<file path="src/rtl/fpu_pkg.sv">
// rtl/fpu_pkg.sv - shared FPU constants: default multiplier width and arbiter state encoding
package fpu_pkg;

    localparam int WIDTH_DEFAULT = 24;

    localparam logic [1:0] S_IDLE = 2'd0;
    localparam logic [1:0] S_CALC = 2'd1;
    localparam logic [1:0] S_RESP = 2'd2;

endpackage

</file>
<file path="src/rtl/mul_share_arb_if.sv">
// rtl/mul_share_arb_if.sv - two-requester request/response bundle for the shared multiplier
interface mul_share_arb_if
    import fpu_pkg::*;
#(
    parameter int WIDTH = WIDTH_DEFAULT
);

    logic                 req0_valid;
    logic                 req0_ready;
    logic [WIDTH-1:0]     req0_a;
    logic [WIDTH-1:0]     req0_b;
    logic                 rsp0_valid;
    logic                 rsp0_ready;
    logic [2*WIDTH-1:0]   rsp0_prod;

    logic                 req1_valid;
    logic                 req1_ready;
    logic [WIDTH-1:0]     req1_a;
    logic [WIDTH-1:0]     req1_b;
    logic                 rsp1_valid;
    logic                 rsp1_ready;
    logic [2*WIDTH-1:0]   rsp1_prod;

    // Requester side: the FPU operation units.
    modport master (
        output req0_valid, req0_a, req0_b, rsp0_ready,
        output req1_valid, req1_a, req1_b, rsp1_ready,
        input  req0_ready, rsp0_valid, rsp0_prod,
        input  req1_ready, rsp1_valid, rsp1_prod
    );

    // Arbiter side.
    modport slave (
        input  req0_valid, req0_a, req0_b, rsp0_ready,
        input  req1_valid, req1_a, req1_b, rsp1_ready,
        output req0_ready, rsp0_valid, rsp0_prod,
        output req1_ready, rsp1_valid, rsp1_prod
    );

endinterface

</file>
<file path="src/rtl/mulxbit.sv">
// rtl/mulxbit.sv - combinational unsigned WIDTH x WIDTH multiplier, full 2*WIDTH product
module mulxbit #(
    parameter int WIDTH = 24
) (
    input  logic [WIDTH-1:0]   a,
    input  logic [WIDTH-1:0]   b,
    output logic [2*WIDTH-1:0] prod,
    output logic               done
);

    assign prod = {{WIDTH{1'b0}}, a} * {{WIDTH{1'b0}}, b};
    // Single-cycle implementation; done exists so a pipelined multiplier can drop in later.
    assign done = 1'b1;

endmodule

</file>
<file path="src/rtl/mul_share_arb.sv">
// rtl/mul_share_arb.sv - round-robin arbiter/sequencer sharing one multiplier between two requesters
module mul_share_arb
    import fpu_pkg::*;
#(
    parameter int WIDTH = WIDTH_DEFAULT
) (
    input  logic            clk,
    input  logic            rst,
    mul_share_arb_if.slave  bus,
    output logic            busy
);

    logic [1:0]         state;
    logic               rr_ptr;
    logic               owner;
    logic [WIDTH-1:0]   op_a;
    logic [WIDTH-1:0]   op_b;
    logic [2*WIDTH-1:0] prod_q;
    logic [2*WIDTH-1:0] mul_prod;
    logic               mul_done;

    logic               gnt_any;
    logic               gnt_id;
    logic               idle_ok;
    logic               fire;
    logic               rsp_accept;

    mulxbit #(
        .WIDTH (WIDTH)
    ) u_mul (
        .a    (op_a),
        .b    (op_b),
        .prod (mul_prod),
        .done (mul_done)
    );

    always_comb begin
        gnt_any = bus.req0_valid | bus.req1_valid;
        // On contention rr_ptr decides; otherwise whichever requester is valid wins.
        gnt_id  = (bus.req0_valid & bus.req1_valid) ? rr_ptr : bus.req1_valid;
        // rst gates ready so nothing appears accepted while reset is held.
        idle_ok = (state == S_IDLE) & ~rst;
        fire    = idle_ok & gnt_any;
        rsp_accept = owner ? bus.rsp1_ready : bus.rsp0_ready;
    end

    assign bus.req0_ready = fire & ~gnt_id;
    assign bus.req1_ready = fire &  gnt_id;
    assign bus.rsp0_valid = (state == S_RESP) & ~owner;
    assign bus.rsp1_valid = (state == S_RESP) &  owner;
    assign bus.rsp0_prod  = bus.rsp0_valid ? prod_q : '0;
    assign bus.rsp1_prod  = bus.rsp1_valid ? prod_q : '0;
    assign busy           = (state != S_IDLE);

    always_ff @(posedge clk or posedge rst) begin
        if (rst) begin
            state  <= S_IDLE;
            rr_ptr <= 1'b0;
            owner  <= 1'b0;
            op_a   <= '0;
            op_b   <= '0;
            prod_q <= '0;
        end else begin
            case (state)
                S_IDLE: begin
                    if (fire) begin
                        op_a   <= gnt_id ? bus.req1_a : bus.req0_a;
                        op_b   <= gnt_id ? bus.req1_b : bus.req0_b;
                        owner  <= gnt_id;
                        rr_ptr <= ~gnt_id;
                        state  <= S_CALC;
                    end
                end
                S_CALC: begin
                    if (mul_done) begin
                        prod_q <= mul_prod;
                        state  <= S_RESP;
                    end
                end
                S_RESP: begin
                    if (rsp_accept) begin
                        state <= S_IDLE;
                    end
                end
                default: state <= S_IDLE;
            endcase
        end
    end

endmodule

</file>
<file path="src/flat_wrapper.sv">
// flat-port wrapper written by rule: the top's interface ports become plain ports
module mul_share_arb_flat import fpu_pkg::*;
#(
    parameter int WIDTH = WIDTH_DEFAULT
)
  (clk, rst, busy, bus_req0_valid, bus_req0_a, bus_req0_b, bus_rsp0_ready, bus_req1_valid, bus_req1_a, bus_req1_b, bus_rsp1_ready, bus_req0_ready, bus_rsp0_valid, bus_rsp0_prod, bus_req1_ready, bus_rsp1_valid, bus_rsp1_prod);
  mul_share_arb_if #(.WIDTH(WIDTH)) bus_i ();
  input  logic clk;
  input  logic rst;
  output logic busy;
  input wire logic [$bits(bus_i.req0_valid)-1:0] bus_req0_valid;
  input wire logic [$bits(bus_i.req0_a)-1:0] bus_req0_a;
  input wire logic [$bits(bus_i.req0_b)-1:0] bus_req0_b;
  input wire logic [$bits(bus_i.rsp0_ready)-1:0] bus_rsp0_ready;
  input wire logic [$bits(bus_i.req1_valid)-1:0] bus_req1_valid;
  input wire logic [$bits(bus_i.req1_a)-1:0] bus_req1_a;
  input wire logic [$bits(bus_i.req1_b)-1:0] bus_req1_b;
  input wire logic [$bits(bus_i.rsp1_ready)-1:0] bus_rsp1_ready;
  output wire logic [$bits(bus_i.req0_ready)-1:0] bus_req0_ready;
  output wire logic [$bits(bus_i.rsp0_valid)-1:0] bus_rsp0_valid;
  output wire logic [$bits(bus_i.rsp0_prod)-1:0] bus_rsp0_prod;
  output wire logic [$bits(bus_i.req1_ready)-1:0] bus_req1_ready;
  output wire logic [$bits(bus_i.rsp1_valid)-1:0] bus_rsp1_valid;
  output wire logic [$bits(bus_i.rsp1_prod)-1:0] bus_rsp1_prod;
  assign bus_i.req0_valid = bus_req0_valid;
  assign bus_i.req0_a = bus_req0_a;
  assign bus_i.req0_b = bus_req0_b;
  assign bus_i.rsp0_ready = bus_rsp0_ready;
  assign bus_i.req1_valid = bus_req1_valid;
  assign bus_i.req1_a = bus_req1_a;
  assign bus_i.req1_b = bus_req1_b;
  assign bus_i.rsp1_ready = bus_rsp1_ready;
  assign bus_req0_ready = bus_i.req0_ready;
  assign bus_rsp0_valid = bus_i.rsp0_valid;
  assign bus_rsp0_prod = bus_i.rsp0_prod;
  assign bus_req1_ready = bus_i.req1_ready;
  assign bus_rsp1_valid = bus_i.rsp1_valid;
  assign bus_rsp1_prod = bus_i.rsp1_prod;
  mul_share_arb #(.WIDTH(WIDTH)) u_core (.clk(clk), .rst(rst), .bus(bus_i), .busy(busy));
endmodule
</file>
<file path="config.mk">
export PLATFORM = ihp-sg13g2
export DESIGN_NAME = mul_share_arb_flat
export DESIGN_NICKNAME = d
export VERILOG_FILES = /design/src/rtl/fpu_pkg.sv /design/src/rtl/mul_share_arb_if.sv /design/src/rtl/mulxbit.sv /design/src/rtl/mul_share_arb.sv /design/src/flat_wrapper.sv
export SDC_FILE = /design/constraint.sdc
export NUM_CORES = 2
export LEC_CHECK = 0
export ABC_AREA = 1
export CAP_MARGIN = 40
export CELL_PAD_IN_SITES_DETAIL_PLACEMENT = 1
export CELL_PAD_IN_SITES_GLOBAL_PLACEMENT = 1
export CORE_MARGIN = 20
export CORE_UTILIZATION = 25
export CTS_CLUSTER_DIAMETER = 120
export DETAILED_ROUTE_END_ITERATION = 6
export DONT_BUFFER_PORTS = 1
export HOLD_SLACK_MARGIN = 0.1
export PLACE_DENSITY = 0.54
export REMOVE_ABC_BUFFERS = 1
export SLEW_MARGIN = 10
export SYNTH_ARGS = -nofsm -noshare
export SYNTH_HDL_FRONTEND = slang
export SYNTH_SLANG_ARGS = --single-unit
</file>
<file path="constraint.sdc">
create_clock -name clk -period 8.9 [get_ports clk]
set_input_delay 0.89 -clock clk [delete_from_list [all_inputs] [get_ports clk]]
set_output_delay 0.89 -clock clk [all_outputs]
set_load 0.01 [all_outputs]
</file>
==> metrics <==
status=finished, violations left; violated checks=fanout limit; hpwl dp=107.6 mm; chip width=480.7 um; Max clock buf depth=2; Setup WS post-layout=3.968 ns; worst clock skew=0.02634 ns; TritonCTS clock tree=done; final setup vio count=0; WL final=approximately 120 mm; critical path capture point type=register; port bufs=0; Remaining DRCs=0; yosys warns=1; Crit Path Category=reg -> reg; clk root buf=buf_16; vias in the first global route=27.16k; placer congestion estimate=0.4721; post-route ant nets=0; global-route usage over all layers=6.727%; DRT Pass-1 Iters=4; Yosys top cell area share=between 10% and 20%; Tmin final=4.932 ns; nets=between 4k and 5k; CP max FO=8; minimum hold slack=0.2972 ns; Ant. Diodes=0; CP Data Arrival Time=5.07 ns; number of synthesized register bits=100; grt ovf=0; Layout area overhead=-1.626%; initial antenna violation count=0; die area=roughly 230000 sq um; max-fanout violation count=1; post-CTS sizing=0; Inserted Clock Buffers=17; sequential element share of the synthesized area=about a tenth; Num Clock Sinks=100; Initial DRC Count=~810; layout cell share with drive strength beyond 1=4.624%; Max-Cap Viols=0; Slew @ Worst Pin=0.4079 ns; Most used DFF post-synth=dfrbpq_1; f_max=0.2028 GHz; row count=115; top cells by area, synth=xor2_1 (15%), xnor2_1 (14%), nand2_1 (14%); pin count of the biggest net entering global routing=17; Finished Core Util=24.96%; Synth Cell Area=a little under 50000 sq um; CP max stage cell=buf_1; Hold-fix buffers, CTS=0; Final Hold Vio Count=0; Via Count=25.94k; WL/cell=25.96 um; IO Pins=203; drt via density=roughly 5.6; Max Slew Vio Count=0; H-tree Lvls=4; Worst-path clk slew=0.03 ns; die span in y=~480 um; first-pass GRT wire length=about 180 mm; Post-CTS Setup Bufs=0; Tcrit/Tclk final=55.42%; Setup WS pre-CTS=3.864 ns; startpoint class of the critical path=register; Synth area leader=xor2_1; Skew-Pair Late Insertion Delay=0.27 ns; Metal4 WL=1.324 mm; fillers=15.28k; Max stage delay on crit path=0.29 ns; Metal2 WL=approximately 65 mm; starting density of the core=between 20% and 30%; number of tap instances=0; Rel. slew slack=between 80 and 90%; Min-Delay Path Class=reg -> reg; most frequent CP cell=nand2_2; RSZ-0062 raised after global routing=no; Yosys cell types=32; Setup TNS=0 ns; Metal3 wire len=53.46 mm; Post-Synthesis Cells=approximately 4.6k; core area=between 150000 and 200000 sq um; CP required=between 9 and 10 ns; Syn Area/Cell=10.57 sq um
[layout by cell type, fill, tap and decap left out, types with 124 or more instances in the layout]
cell type / synthesis / routed
nand2_2: 134 / 134
nand3_1: 168 / 168
inv_1: 557 / 569
o21ai_1: 154 / 154
nand2b_1: 124 / 124
buf_1: 68 / 216
xor2_1: 513 / 513
a21oi_1: 344 / 344
nor2_1: 489 / 489
nand2_1: 907 / 907
xnor2_1: 462 / 462
[Yosys cell counts, types with 21 or more instances]
| cell type | n |
|---|---|
| inv_1 | 557 |
| nor2b_1 | 105 |
| buf_2 | 49 |
| dfrbpq_1 | 100 |
| buf_1 | 68 |
| xor2_1 | 513 |
| nand3_1 | 168 |
| a21oi_1 | 344 |
| nand2b_1 | 124 |
| nand2_2 | 134 |
| buf_8 | 30 |
| o21ai_1 | 154 |
| and2_1 | 91 |
| buf_16 | 21 |
| nor2_1 | 489 |
| nand2_1 | 907 |
| a21o_1 | 67 |
| a22oi_1 | 83 |
| xnor2_1 | 462 |
| buf_4 | 41 |
[critical path: cells and delay by family (launching register included)]
kind                   cells  cell delay [ns]
AND/OR/NAND/NOR           47             3.36
buffers and inverters      6             0.75
XOR/XNOR                   3             0.41
flip-flops                 1             0.28
[cell type report]
cell class                      count  area (sq um)  area share [%]
Clock inverter                     12         65.32          0.1368
Sequential cell                   100          4899           10.26
Clock buffer                       17         771.1           1.615
Timing Repair Buffer              216          1568           3.283
Inverter                          571          3133           6.562
Multi-Input combinational cell   3712         37320           78.15
[metrics by stage]
stage	std cells	instance area, sq um
detailed placement	4599	46920
floorplan	4383	45350
global route	4628	47760
global placement	4599	46920
CTS	4628	47760
finish	4628	47760
[final timing paths]
path | start | to | cells past startpoint | slack, ns
max in group asynchronous | rst | u_core.prod_q[10]$_DFFE_PP0P_ | 6 | 6.52
max reg2reg | u_core.op_a[2]$_DFFE_PP0P_ | u_core.prod_q[45]$_DFFE_PP0P_ | 56 | 3.97
min | u_core.rr_ptr$_DFFE_PP0P_ | u_core.rr_ptr$_DFFE_PP0P_ | 2 | 0.30
min reg2reg | u_core.rr_ptr$_DFFE_PP0P_ | u_core.rr_ptr$_DFFE_PP0P_ | 2 | 0.30
min in group asynchronous | rst | u_core.prod_q[47]$_DFFE_PP0P_ | 1 | 1.07
max | u_core.op_a[2]$_DFFE_PP0P_ | u_core.prod_q[45]$_DFFE_PP0P_ | 56 | 3.97
[sequential cells by signal, indices dropped and copies added (netlist names)]
signal	flops
u_core.op_a	24
u_core.state	2
u_core.op_b	24
u_core.rr_ptr	1
u_core.owner	1
u_core.prod_q	48
[metal layers]
| metal | part of all wire (%) | GRT usage (%) | vias up |
|---|---|---|---|
| Metal5 | 0 | 0 | - |
| Metal1 | - | - | 14160 |
| Metal4 | 1.1 | 0 | 0 |
| Metal2 | 54 | 16.18 | 11590 |
| Metal3 | 45 | 11.18 | 199 |
[cells by family (layout without fill, tap and decap cells)]
family	Yosys count	in the layout	synth area share [%]
flip-flops	100	100	10.09
AND/OR/NAND/NOR	2076	2076	34.41
buffers and inverters	780	816	13.03
AO/OA/AOI/OAI	661	661	13.30
XOR/XNOR	975	975	29.16
Power is not shown: default switching activity piles up to over one toggle a cycle in this logic, so the estimate is an artifact.
